File: config.mk
export PLATFORM = ihp-sg13g2
export DESIGN_NAME = pipe_stage_reg
export DESIGN_NICKNAME = d
export VERILOG_FILES = /design/src/rtl/pipe_stage_reg.sv
export SDC_FILE = /design/constraint.sdc
export NUM_CORES = 1
export LEC_CHECK = 0
export BUFFER_PORTS_ARGS = -buffer_cell sg13g2_buf_2
export CORE_MARGIN = 17
export CORE_UTILIZATION = 50
export DETAILED_ROUTE_END_ITERATION = 16
export MAX_ROUTING_LAYER = Metal4
export PLACE_DENSITY_LB_ADDON = 0.15
export SETUP_SLACK_MARGIN = 0.3
export SYNTH_ARGS = -nofsm -noshare
export SYNTH_HDL_FRONTEND = slang
export SYNTH_SLANG_ARGS = --single-unit
File: constraint.sdc
create_clock -name clk -period 3 [get_ports clk]
set_input_delay 0 -clock clk [delete_from_list [all_inputs] [get_ports clk]]
set_output_delay 0 -clock clk [all_outputs]
set_load 0.05 [all_outputs]
File: src/rtl/pipe_stage_reg.sv
`default_nettype none
// +--------------------------------------------------------------------------+
// | Module  : pipe_stage_reg                                                 |
// | Brief   : Pipeline-stage register with valid/ready handshake, flush,     |
// |           bubble-forced control and saturating stall counter.            |
// |           Optional skid entry enabled by macro PIPE_STAGE_SKID_EN.       |
// | Revision: 1.0 - initial release                                          |
// +--------------------------------------------------------------------------+
module pipe_stage_reg #(
   parameter int unsigned        CTRL_W   = 12,
   parameter int unsigned        DATA_W   = 56,
   parameter logic [CTRL_W-1:0]  CTRL_RST = {CTRL_W{1'b0}},
   parameter logic [DATA_W-1:0]  DATA_RST = {DATA_W{1'b0}},
   parameter int unsigned        CNT_W    = 16
) (
   input  logic              clk,
   input  logic              reset,
   input  logic              in_valid,
   output logic              in_ready,
   input  logic [CTRL_W-1:0] in_ctrl,
   input  logic [DATA_W-1:0] in_data,
   input  logic              flush,
   output logic              out_valid,
   input  logic              out_ready,
   output logic [CTRL_W-1:0] out_ctrl,
   output logic [DATA_W-1:0] out_data,
   input  logic              stat_clr,
   output logic [CNT_W-1:0]  stall_cnt
);

   logic              out_valid_q, out_valid_d;
   logic [CTRL_W-1:0] out_ctrl_q,  out_ctrl_d;
   logic [DATA_W-1:0] out_data_q,  out_data_d;
   logic [CNT_W-1:0]  stall_cnt_q, stall_cnt_d;
   logic              in_fire;
   logic              out_fire;

   assign in_fire  = in_valid & in_ready;
   assign out_fire = out_valid_q & out_ready;

`ifdef PIPE_STAGE_SKID_EN
   logic              skid_valid_q, skid_valid_d;
   logic [CTRL_W-1:0] skid_ctrl_q,  skid_ctrl_d;
   logic [DATA_W-1:0] skid_data_q,  skid_data_d;

   // Ready depends only on registered skid occupancy, breaking the out_ready path.
   assign in_ready = ~skid_valid_q & ~flush;

   always_comb begin
      out_valid_d  = out_valid_q;
      out_ctrl_d   = out_ctrl_q;
      out_data_d   = out_data_q;
      skid_valid_d = skid_valid_q;
      skid_ctrl_d  = skid_ctrl_q;
      skid_data_d  = skid_data_q;
      if (flush) begin
         out_valid_d  = 1'b0;
         out_ctrl_d   = CTRL_RST;
         skid_valid_d = 1'b0;
         skid_ctrl_d  = CTRL_RST;
      end else if (out_fire) begin
         if (skid_valid_q) begin
            out_valid_d  = 1'b1;
            out_ctrl_d   = skid_ctrl_q;
            out_data_d   = skid_data_q;
            skid_valid_d = 1'b0;
            skid_ctrl_d  = CTRL_RST;
         end else if (in_fire) begin
            out_valid_d = 1'b1;
            out_ctrl_d  = in_ctrl;
            out_data_d  = in_data;
         end else begin
            out_valid_d = 1'b0;
            out_ctrl_d  = CTRL_RST;
         end
      end else if (in_fire) begin
         if (out_valid_q) begin
            skid_valid_d = 1'b1;
            skid_ctrl_d  = in_ctrl;
            skid_data_d  = in_data;
         end else begin
            out_valid_d = 1'b1;
            out_ctrl_d  = in_ctrl;
            out_data_d  = in_data;
         end
      end
   end

   always_ff @(posedge clk or posedge reset) begin
      if (reset) begin
         skid_valid_q <= 1'b0;
         skid_ctrl_q  <= CTRL_RST;
         skid_data_q  <= DATA_RST;
      end else begin
         skid_valid_q <= skid_valid_d;
         skid_ctrl_q  <= skid_ctrl_d;
         skid_data_q  <= skid_data_d;
      end
   end
`else
   assign in_ready = ~flush & (out_ready | ~out_valid_q);

   always_comb begin
      out_valid_d = out_valid_q;
      out_ctrl_d  = out_ctrl_q;
      out_data_d  = out_data_q;
      if (flush) begin
         out_valid_d = 1'b0;
         out_ctrl_d  = CTRL_RST;
      end else if (in_fire) begin
         out_valid_d = 1'b1;
         out_ctrl_d  = in_ctrl;
         out_data_d  = in_data;
      end else if (out_fire) begin
         out_valid_d = 1'b0;
         out_ctrl_d  = CTRL_RST;
      end
   end
`endif

   always_comb begin
      stall_cnt_d = stall_cnt_q;
      if (stat_clr) begin
         stall_cnt_d = '0;
      end else if (out_valid_q & ~out_ready & ~flush & ~(&stall_cnt_q)) begin
         stall_cnt_d = stall_cnt_q + CNT_W'(1);
      end
   end

   always_ff @(posedge clk or posedge reset) begin
      if (reset) begin
         out_valid_q <= 1'b0;
         out_ctrl_q  <= CTRL_RST;
         out_data_q  <= DATA_RST;
         stall_cnt_q <= '0;
      end else begin
         out_valid_q <= out_valid_d;
         out_ctrl_q  <= out_ctrl_d;
         out_data_q  <= out_data_d;
         stall_cnt_q <= stall_cnt_d;
      end
   end

   assign out_valid = out_valid_q;
   assign out_ctrl  = out_ctrl_q;
   assign out_data  = out_data_q;
   assign stall_cnt = stall_cnt_q;

endmodule
`default_nettype wire

==> reports/results.txt, run 1 <==
status: complete, but fails checks
violations in the final reports: fanout limit
Layout Skew: 0.00234 ns
share of cells above drive strength 1: 33.3%
Via density: 5.78
Root Driver: buf_4
Synth cell types: 27
worst r2r src: out_valid$_DFFE_PP0P_
routed vias: 3137
RSZ-0062 raised after global routing: false
HP Start: in_valid
Syn Area/Cell: 23.7 µm²
Multi-input gate area: 1990 µm²
endpoints failing hold: 0
Final HPWL DP: 11200 µm
gr usage total: 14.8%
# Post-CTS Setup Buffers: 0
cts repair resizes: 0
Max IR drop VDD: 0.00497 V
Initial Util: 51.7%
Ports: 160
Final Wtd Congestion: 0.626
Slew Limit Fails: 0
clk slew on worst S/H paths: 0.04 ns
vias in the first global route: 3229
Crit. End Element: flop
most frequent cells in the layout: buf_2 (161), dfrbpq_1 (85), dlygate4sd3_1 (73)
most common cell after layout, fill and taps aside: buf_2
Post-route DRC: 0
Worst Hold Class: in -> reg
max-fanout violation count: 1
mapped cell area: 6360 µm²
Setup CP Type: reg -> reg
First-pass DRT Iterations: 4
Max Root-Sink Buffers: 2
area leader, netlist: dfrbpq_1
max-cap check violation count: 0
Layout area overhead: 50.1%
actual slew at the worst max-slew pin: 0.338 ns
Slew HR: 86.5%
count of final setup violators: 0
worst-path maximum fanout: 8
power consumption: 0.00303 W
wire length of the first global-routing pass: 25100 µm
GR Overflow Total: 0
Critical Path RT: 3.21 ns
top-area cell type share of the netlist area: 65.4%
Max Clk Rate: 0.658 GHz
Final ANT Viol Nets: 0
largest net degree at the start of global routing: 17
syn nets: 342
Fillers: 450
Final min period: 1.52 ns
yosys warns: 1
hold path depth: 4
Die Width: 147 µm
TAP cells: 0
Area contributors post-synth: dfrbpq_1 (65%), mux2_1 (17%), a22oi_1 (2.0%)
initial antenna violation count: 0
Die Y: 147 µm
Worst Reg-to-Reg Cells: 6
H-tree Lvls: 4
register area: 4160 µm²
Total Wirelength: 16900 µm
core area: 12300 µm²
Synth Instances: 268
initial DRC count: 228
Setup TNS Final: 0 ns
register area share after synthesis: 65.4%
TritonCTS clock tree: done
CP Data Arrival Time: 1.73 ns
Wirelength per Cell: 31.0 µm
Leak: 265 nW
worst setup path startpoint: out_valid$_DFFE_PP0P_
n_diodes: 0
CTS Buf Count: 17
fin nets: 608
final worst path period share: 50.7%
post-layout util: 77.6%
Clock Sink Count: 85
die area: 21600 µm²
PortBufs: 159
CP Launch Type: flop
later-pin clock latency in the skew report: 0.33 ns
FF+latch count, synth: 85
FP Rows: 29
PwrDens: 317 nW/µm²
## state kept, by name, summed over array words and instances (netlist names)
| register | cells |
|---|---|
| out_ctrl | 12 |
| stall_cnt | 16 |
| out_data | 56 |
| out_valid | 1 |
## synthesized netlist by cell type (all sizes together)
| cell | count |
|---|---|
| a21oi | 7 |
| a221oi | 3 |
| a22oi | 12 |
| and2 | 2 |
| and3 | 3 |
| and4 | 1 |
| buf | 12 |
| dfrbpq | 85 |
| inv | 21 |
| mux2 | 61 |
| nand2 | 6 |
| nand2b | 2 |
| nand3 | 8 |
| nand3b | 1 |
| nand4 | 3 |
| nor2 | 11 |
| nor2b | 6 |
| nor3 | 9 |
| nor4 | 6 |
| o21ai | 4 |
| or2 | 2 |
| or4 | 1 |
| xnor2 | 1 |
| xor2 | 1 |
## area by class of cell
class                   count  share of cell area (%)
clock buffers              17                    4.10
clock inverters            11                   0.627
inverters                  21                    1.20
multi-input cells         150                    20.8
flip-flops and latches     85                    43.6
repair buffers            259                    29.7
## metrics by stage
step,hold WS [ns],area (µm²),setup slack [ns],cells
finish,0.0109,9560,1.48,543
global route,0.0147,9560,1.40,543
CTS,0.000888,9560,1.51,543
detailed placement,0.180,7910,1.52,442
global placement,0.176,7910,1.59,442
floorplan,0.125,6360,1.32,268
## final timing paths
path                                             to  slack [ns]
max                        out_data[28]$_DFFE_PP0P_        1.48
max in group asynchronous   out_data[6]$_DFFE_PP0P_        1.71
min reg2reg                out_ctrl[11]$_DFFE_PP0P_        0.30
min                        out_data[54]$_DFFE_PP0P_        0.01
min in group asynchronous   out_data[5]$_DFFE_PP0P_        0.34
max reg2reg                out_data[28]$_DFFE_PP0P_        1.48
## cell families (layout without fill, tap and decap cells)
| kind of cell | count (synthesis) | after routing | share of synthesized area, % |
|---|---|---|---|
| DFF | 85 | 85 | 65.4 |
| muxes | 61 | 61 | 17.4 |
| xor gates and xnor gates | 2 | 2 | 0.456 |
| AOI/OAI and AO/OA | 26 | 26 | 4.30 |
| buffers and inverters | 33 | 308 | 3.28 |
| and+or+nand+nor | 61 | 61 | 9.15 |
## timing repair
item,in CTS,in global routing
endpoints found under the hold margin,77,0
hold buffers,73,0
setup endpoints to repair,0,0
## critical path, stage by stage (launching register included)
cell and delay, ns:
dfrbpq_1 0.20, nor2b_2 0.12, nor3_2 0.16, buf_1 0.21, buf_1 0.22, buf_1 0.26
mux2_1 0.23
## layer usage
layer	track usage, %	vias up	share of wire (%)	routed length (µm)
Metal2	30.9	1504	60	10200
Metal5	-	-	0	0
Metal1	-	1549	-	-
Metal3	13.6	84	37	6210
Metal4	0.150	0	2.8	471
## where the power goes
| part | internal (W) | switching (W) | total (W) |
|---|---|---|---|
| clock | 0.000413 | 0.000298 | 0.000711 |
| sequential | 0.00169 | 0.0000512 | 0.00174 |
| combinational | 0.000225 | 0.000353 | 0.000578 |
Power figures use the tool's default switching activity.
==> inputs of run 2 (changes only) <==
--- a/config.mk
+++ b/config.mk
@@ -7,7 +7,7 @@
 export LEC_CHECK = 0
 export BUFFER_PORTS_ARGS = -buffer_cell sg13g2_buf_2
 export CORE_MARGIN = 17
-export CORE_UTILIZATION = 50
+export CORE_UTILIZATION = 49
 export DETAILED_ROUTE_END_ITERATION = 16
 export MAX_ROUTING_LAYER = Metal4
 export PLACE_DENSITY_LB_ADDON = 0.15
==> constraint.sdc (replaced) <==
create_clock -name clk -period 1.4 [get_ports clk]
set_input_delay 0 -clock clk [delete_from_list [all_inputs] [get_ports clk]]
set_output_delay 0 -clock clk [all_outputs]
set_load 0.05 [all_outputs]
==> run 2 against run 1 <==
- the flow still finishes with violations (fanout limit)
- fmax is 40% higher
- combinational power grew 120%
- cell count is 6.6% higher
- global-route usage shrank 1.0 points
- clock skew is 0.0019 ns higher
- utilization rose by 3.3 points
- sequential cell count is the same
- worst setup slack worse by 1.2 ns
- largest power group unchanged
- highest routed layer unchanged
==> reports/results.txt, run 2 (synthesized netlist as in run 1, its figures left out) <==
status: complete, but fails checks
violations in the final reports: fanout limit
sw frac: 22.9% (-0.27 points)
Root Driver: buf_4
sw power: 0.00150 W (+110%)
flop2flop setup slack: 0.32 ns (-1.16 ns)
Die Y: 148 µm (+0.78%)
Layout Skew: 0.00424 ns (+0.00190 ns)
Die Width: 148 µm (+0.78%)
CTS Buf Count: 17 (unchanged)
initial DRC count: 157 (-31%)
post-layout util: 80.9% (+3.3 points)
Fillers: 446 (-0.89%)
Crit. End Element: flop
Via density: 5.50 (-4.8%)
Ports: 160 (unchanged)
gr usage total: 13.8% (-1.0 points)
hold path depth: 5 (+1)
HP Start: out_ready
Setup CP Type: reg -> reg
max-fanout violation count: 1 (unchanged)
CP Data Arrival Time: 1.28 ns (-0.45 ns)
internal power: 0.00504 W (+120%)
Cells after DPL: 449 (+1.6%)
Worst Reg-to-Reg Cells: 5 (-1)
RSZ-0062 raised after global routing: true
Layout area overhead: 57.9%
Initial Util: 51.3% (-0.44 points)
routed vias: 3186 (+1.6%)
TAP cells: 0 (unchanged)
clock power share: 24.0% (+0.5 points)
die area: 21900 µm² (+1.6%)
fin nets: 640 (+5.3%)
post-route setup slack: 0.315 ns (-1.16 ns)
Max Clk Rate: 0.922 GHz (+40%)
Post-route DRC: 0 (unchanged)
Slew Limit Fails: 0 (unchanged)
PortBufs: 159 (unchanged)
actual slew at the worst max-slew pin: 0.238 ns (-0.100 ns)
Final Non-Filler Cells: 579 (+6.6%)
Hold EP: stall_cnt[5]$_DFFE_PP0P_
core area: 12400 µm² (+0.86%)
power consumption: 0.00654 W (+120%)
TritonCTS clock tree: done
H-tree Lvls: 4 (unchanged)
Total Wirelength: 16700 µm (-1.0%)
Max Root-Sink Buffers: 2 (unchanged)
Comb power frac: 19.2% (about the same)
largest net degree at the start of global routing: 17 (unchanged)
PwrDens: 651 nW/µm² (+110%)
Max IR drop VDD: 0.0112 V (+120%)
most common cell after layout, fill and taps aside: buf_2
FP Rows: 29 (unchanged)
vias in the first global route: 3281 (+1.6%)
GR Overflow Total: 0 (unchanged)
Slew HR: 90.5% (+4.0 points)
worst-path maximum fanout: 7 (-1)
Final ANT Viol Nets: 0 (unchanged)
clk slew on worst S/H paths: 0.04 ns (about the same)
initial antenna violation count: 0 (unchanged)
First-pass DRT Iterations: 4 (unchanged)
final worst path period share: 77.5% (+27 points)
count of final setup violators: 0 (unchanged)
Clock Sink Count: 85 (unchanged)
r2r endpoint: stall_cnt[12]$_DFFE_PP0P_
max-cap check violation count: 0 (unchanged)
worst r2r src: stall_cnt[1]$_DFFE_PP0P_
DP Worst Slack: 0.201 ns (-1.32 ns)
Flop pwr share: 56.8% (-0.6 points)
Final Wtd Congestion: 0.665 (+6.2%)
Final min period: 1.08 ns (-0.436 ns)
Setup TNS Final: 0 ns (unchanged)
n_diodes: 0 (unchanged)
Critical Path RT: 1.59 ns (-1.62 ns)
endpoints failing hold: 0 (unchanged)
worst setup path startpoint: stall_cnt[1]$_DFFE_PP0P_
Leak: 248 nW (-6.4%)
Worst Hold Class: in -> reg
wire length of the first global-routing pass: 24000 µm (-4.1%)
Final HPWL DP: 11200 µm (+0.66%)
later-pin clock latency in the skew report: 0.33 ns (about the same)
Wirelength per Cell: 28.8 µm (-7.2%)
share of cells above drive strength 1: 37.5% (+4.1 points)
Largest register FFs: 56 (unchanged)
CP Launch Type: flop
most frequent cells in the layout: buf_2 (163), dfrbpq_1 (74), dlygate4sd3_1 (73)
-- run 2: per-stage QoR --
step | hold slack (ns) | area, µm²
3_3_place_gp | 0.184 | 8000
2_1_floorplan | 0.125 | 6400
6_report | 0.0568 | 10100
4_1_cts | 0.0378 | 9740
3_5_place_dp | 0.185 | 8000
5_1_grt | 0.0616 | 10100
-- run 2: area by class of cell --
type | count | area (µm²) | share of cell area (%)
timing repair buffer | 291 | 3220 | 32.0
multi-input combinational | 150 | 2050 | 20.4
clock inverter | 11 | 59.9 | 0.596
clock buffer | 21 | 421 | 4.19
sequential | 85 | 4180 | 41.6
inverter | 21 | 116 | 1.16
-- run 2: what timing repair did --
action / 4_1_cts / 5_1_grt
setup buffers: 5 / 20
resized for setup: 7 / 23
pin swaps: 2 / 14
endpoints found under the setup margin: 55 / 66
hold buffers: 73 / 0
endpoints found under the hold margin: 78 / 0
-- run 2: how the worst max path moves through the flow --
stage | slack (ns) | cells after the start | end
4_1_cts | 0.28 | 5 | stall_cnt[10]$_DFFE_PP0P_
3_5_place_dp | 0.20 | 4 | stall_cnt[10]$_DFFE_PP0P_
5_1_grt | 0.27 | 5 | stall_cnt[12]$_DFFE_PP0P_
6_report | 0.32 | 5 | stall_cnt[12]$_DFFE_PP0P_
2_1_floorplan | 0.24 | 4 | stall_cnt[10]$_DFFE_PP0P_
3_3_place_gp | 0.26 | 4 | stall_cnt[10]$_DFFE_PP0P_
-- run 2: critical path, cell delays in order, from the launching register on --
cell,delay [ns]
dfrbpq_2,0.20
and4_1,0.21
and3_2,0.21
buf_1,0.10
nand3_1,0.08
a221oi_1,0.14
-- run 2: power groups by stage --
| stage | logic [W] | registers [W] | clock network, W |
|---|---|---|---|
| after global routing | 0.00131 | 0.00373 | 0.00170 |
| final | 0.00125 | 0.00371 | 0.00157 |
| after floorplan | 0.000237 | 0.00421 | 0 |
| after detailed placement | 0.00109 | 0.00374 | 0 |
| after global placement | 0.00108 | 0.00373 | 0 |
| after CTS | 0.00122 | 0.00371 | 0.00159 |
-- run 2: layer usage --
layer / routed length, µm / GRT usage, %
Metal2: 9700 / 26.7
Metal3: 6700 / 14.2
Metal4: 282 / 0.252
Metal5: 0 / -
==> inputs of run 3 (changes only) <==
--- a/config.mk
+++ b/config.mk
@@ -5,9 +5,10 @@
 export SDC_FILE = /design/constraint.sdc
 export NUM_CORES = 1
 export LEC_CHECK = 0
+export ABC_AREA = 1
 export BUFFER_PORTS_ARGS = -buffer_cell sg13g2_buf_2
 export CORE_MARGIN = 17
-export CORE_UTILIZATION = 49
+export CORE_UTILIZATION = 44
 export DETAILED_ROUTE_END_ITERATION = 16
 export MAX_ROUTING_LAYER = Metal4
 export PLACE_DENSITY_LB_ADDON = 0.15
==> constraint.sdc (replaced) <==
create_clock -name clk -period 0.9 [get_ports clk]
set_input_delay 0 -clock clk [delete_from_list [all_inputs] [get_ports clk]]
set_output_delay 0 -clock clk [all_outputs]
set_load 0.05 [all_outputs]
==> run 3 against run 2 <==
- combinational power is 150% higher
- the flow finishes with violations (hold timing, fanout limit, setup timing)
- clock skew is essentially flat
- critical path depth increased by 8
- first-iteration DRC count rose to 2.7 times the previous value
- cell area rose by 29%
- hold slack worse by 0.058 ns
- global-route usage is 2.3 points higher
- utilization up 11 points
- clock power up 61%
- sequential cell count stayed put
==> reports/results.txt, run 3 <==
Crit. End Element: flop
CP Data Arrival Time: 1.95 ns (+0.67 ns)
top_reg_cell synth: dfrbpq_1
core area: 14200 µm² (+14%)
most frequent cells after synthesis: dfrbpq_1 (85), mux2_1 (56), nand2_1 (47), inv_1 (29), nor2_1 (17)
max-fanout violation count: 1 (unchanged)
First-pass DRT Iterations: 5 (+1)
top-area cell type share of the netlist area: 64.3% (-1.1 points)
most common cell in the synthesized netlist: dfrbpq_1
H-tree Lvls: 4 (unchanged)
CP dominant cell by count: nand2_2
Max Root-Sink Buffers: 2 (unchanged)
power consumption: 0.0117 W (+78%)
Area contributors post-synth: dfrbpq_1 (64%), mux2_1 (16%), nand2_1 (5.3%)
Final min period: 1.74 ns (+0.652 ns)
yosys warns: 1 (unchanged)
TAP cells: 0 (unchanged)
die area: 24100 µm² (+10%)
Metal3 usage: 15.6% (+1.4 points)
gr usage total: 16.1% (+2.3 points)
actual slew at the worst max-slew pin: 0.210 ns (-0.0278 ns)
Slew Limit Fails: 0 (unchanged)
Synth Instances: 306 (+14%)
Hold EP: out_valid$_DFFE_PP0P_
design area: 13000 µm² (+29%)
flop2flop setup slack: -0.84 ns (-1.15 ns)
n_diodes: 0 (unchanged)
final worst path period share: 193% (+120 points)
hold path depth: 4 (-1)
most common cell after layout, fill and taps aside: buf_1
Root Driver: buf_4
clk slew on worst S/H paths: 0.04 ns (about the same)
area leader, netlist: dfrbpq_1
PortBufs: 159 (unchanged)
max incr delay on CP: 0.20 ns (about the same)
max-cap check violation count: 0 (unchanged)
worst hold slack: -0.00162 ns (-0.0584 ns)
Final Wtd Congestion: 0.701 (+5.3%)
register area share after synthesis: 64.3% (-1.1 points)
violations in the final reports: hold timing, fanout limit, setup timing
Slew HR: 91.6% (+1.1 points)
routed vias: 4164 (+31%)
initial antenna violation count: 0 (unchanged)
Initial Util: 45.7% (-5.6 points)
initial DRC count: 426 (+170%)
FF+latch count, synth: 85 (unchanged)
Metal2 Use GR: 32.5% (+5.8 points)
post-layout util: 91.8% (+11 points)
CTS Buf Count: 17 (unchanged)
GR Overflow Total: 0 (unchanged)
CP Launch Type: flop
Crit path max-delay family: simple AND/OR/NAND/NOR gates
endpoints failing hold: 1 (+1)
Max Clk Rate: 0.576 GHz (-38%)
Critical Path RT: 1.12 ns (-0.47 ns)
Via density: 5.77 (+4.8%)
share of cells above drive strength 1: 45.4% (+8.0 points)
Worst Hold Class: in -> reg
r2r endpoint: stall_cnt[9]$_DFFE_PP0P_
FP Rows: 31 (+6.9%)
Ports: 160 (unchanged)
global route hottest layer: Metal2
Final ANT Viol Nets: 0 (unchanged)
Critical path buffers and inverters: 2 (+1)
vias in the first global route: 4084 (+24%)
Synth cell types: 19 (-30%)
wire length of the first global-routing pass: 30900 µm (+29%)
Die Y: 155 µm (+5.0%)
Metal4 usage: 0.377% (+0.13 points)
status: complete, but fails checks
Syn Area/Cell: 21.2 µm² (-11%)
Total Wirelength: 24500 µm (+47%)
Wirelength per Cell: 33.9 µm (+18%)
most frequent cells in the layout: buf_1 (117), buf_8 (114), buf_2 (93)
largest net degree at the start of global routing: 17 (unchanged)
Max IR drop VDD: 0.0108 V (-3.1%)
Largest register FFs: 56 (unchanged)
hold_buf cts: 73 (unchanged)
slowest CP cell: dfrbpq_2
Layout Skew: 0.00452 ns (+0.000275 ns)
Leak: 272 nW (+9.6%)
Final HPWL DP: 11400 µm (+1.4%)
Die Width: 155 µm (+5.0%)
Worst Reg-to-Reg Cells: 13 (+8)
placed cell area: 8540 µm² (+6.9%)
crit-path cells: nand2_2, nor3_2, nand4_1, nor3_2, nand4_1, buf_2, nor3_2, nand3_1, nand2_2, nand2_2, buf_8, nand2_1, nand2_2
HP Start: flush
Clock Sink Count: 85 (unchanged)
PwrDens: 897 nW/µm² (+38%)
worst-path maximum fanout: 4 (-3)
fin nets: 783 (+22%)
Post-route DRC: 0 (unchanged)
RSZ-0062 raised after global routing: true
post-route setup slack: -0.836 ns (-1.15 ns)
mapped cell area: 6480 µm² (+1.7%)
syn nets: 380 (+11%)
Setup CP Type: reg -> reg
worst r2r src: stall_cnt[1]$_DFFE_PP0P_
TritonCTS clock tree: done
count of final setup violators: 52 (+52)
later-pin clock latency in the skew report: 0.34 ns (about the same)
Layout area overhead: 101%
run 3: changes by cell type after synthesis, moves of 6 or more:
cell and delta:
nand2_1 +41, a22oi_1 -12, o21ai_1 +9, inv_1 +8, nand3_1 +8, nor3_1 +7, nor2_1 +6
run 3: worst max-delay path by stage:
| stage | from | endpoint | slack [ns] | depth (start not counted) |
|---|---|---|---|---|
| finish | stall_cnt[1]$_DFFE_PP0P_ | stall_cnt[9]$_DFFE_PP0P_ | -0.84 | 13 |
| global route | stall_cnt[1]$_DFFE_PP0P_ | stall_cnt[4]$_DFFE_PP0P_ | -0.90 | 13 |
| CTS | stall_cnt[1]$_DFFE_PP0P_ | stall_cnt[2]$_DFFE_PP0P_ | -0.59 | 12 |
| detailed placement | stall_cnt[2]$_DFFE_PP0P_ | stall_cnt[2]$_DFFE_PP0P_ | -0.59 | 12 |
| global placement | stall_cnt[2]$_DFFE_PP0P_ | stall_cnt[9]$_DFFE_PP0P_ | -0.47 | 12 |
| floorplan | stall_cnt[1]$_DFFE_PP0P_ | stall_cnt[14]$_DFFE_PP0P_ | -0.78 | 12 |
run 3: cell families (layout without fill, tap and decap cells):
family	Yosys count	count (layout)	synth area share [%]
flops	85	85	64.3
mux	56	56	15.7
simple gates	107	107	13.7
buf+inv	42	458	4.03
compound gates	16	16	2.24
run 3: repair_timing:
| item | in CTS | in global routing |
|---|---|---|
| pin swaps | 3 | 6 |
| setup buffers | 54 | 32 |
| setup endpoints to repair | 171 | 189 |
| hold endpoints to repair | 78 | 1 |
| cloned | 0 | 0 |
| gates resized for setup | 306 | 28 |
run 3: layer usage:
layer	wire length [µm]	part of all wire (%)
Metal2	14000	57
Metal3	8820	36
Metal4	1730	7.0
Metal5	0	0
run 3: cell type report:
cell class                      count  area [µm²]
Clock inverter                     11        59.9
Timing Repair Buffer              397        5950
Multi-Input combinational cell    179        2100
Sequential cell                    85        4310
Inverter                           29         165
Clock buffer                       21         421
Fill cell                         304        1160
run 3: worst register-to-register path, stage delays in order, from the launching register on:
cell and delay (ns):
dfrbpq_2 0.20, nand2_2 0.07, nor3_2 0.10, nand4_1 0.17, nor3_2 0.13, nand4_1 0.14
buf_2 0.12, nor3_2 0.10, nand3_1 0.14, nand2_2 0.09, nand2_2 0.11, buf_8 0.11
nand2_1 0.06, nand2_2 0.05
run 3: power breakdown:
| group | switching [W] | internal, W | total (W) |
|---|---|---|---|
| clock | 0.00111 | 0.00143 | 0.00253 |
| sequential | 0.000288 | 0.00577 | 0.00605 |
| combinational | 0.00141 | 0.00167 | 0.00308 |
run 3: stage by stage:
| stage | cells | worst slack, ns | TNS (ns) |
|---|---|---|---|
| final | 722 | -0.836 | -13.40 |
| after global routing | 722 | -0.896 | -16.95 |
| after CTS | 690 | -0.592 | -9.07 |
| after detailed placement | 531 | -0.594 | -10.0 |
| after global placement | 531 | -0.471 | -7.65 |
| after floorplan | 306 | -0.785 | -20.94 |
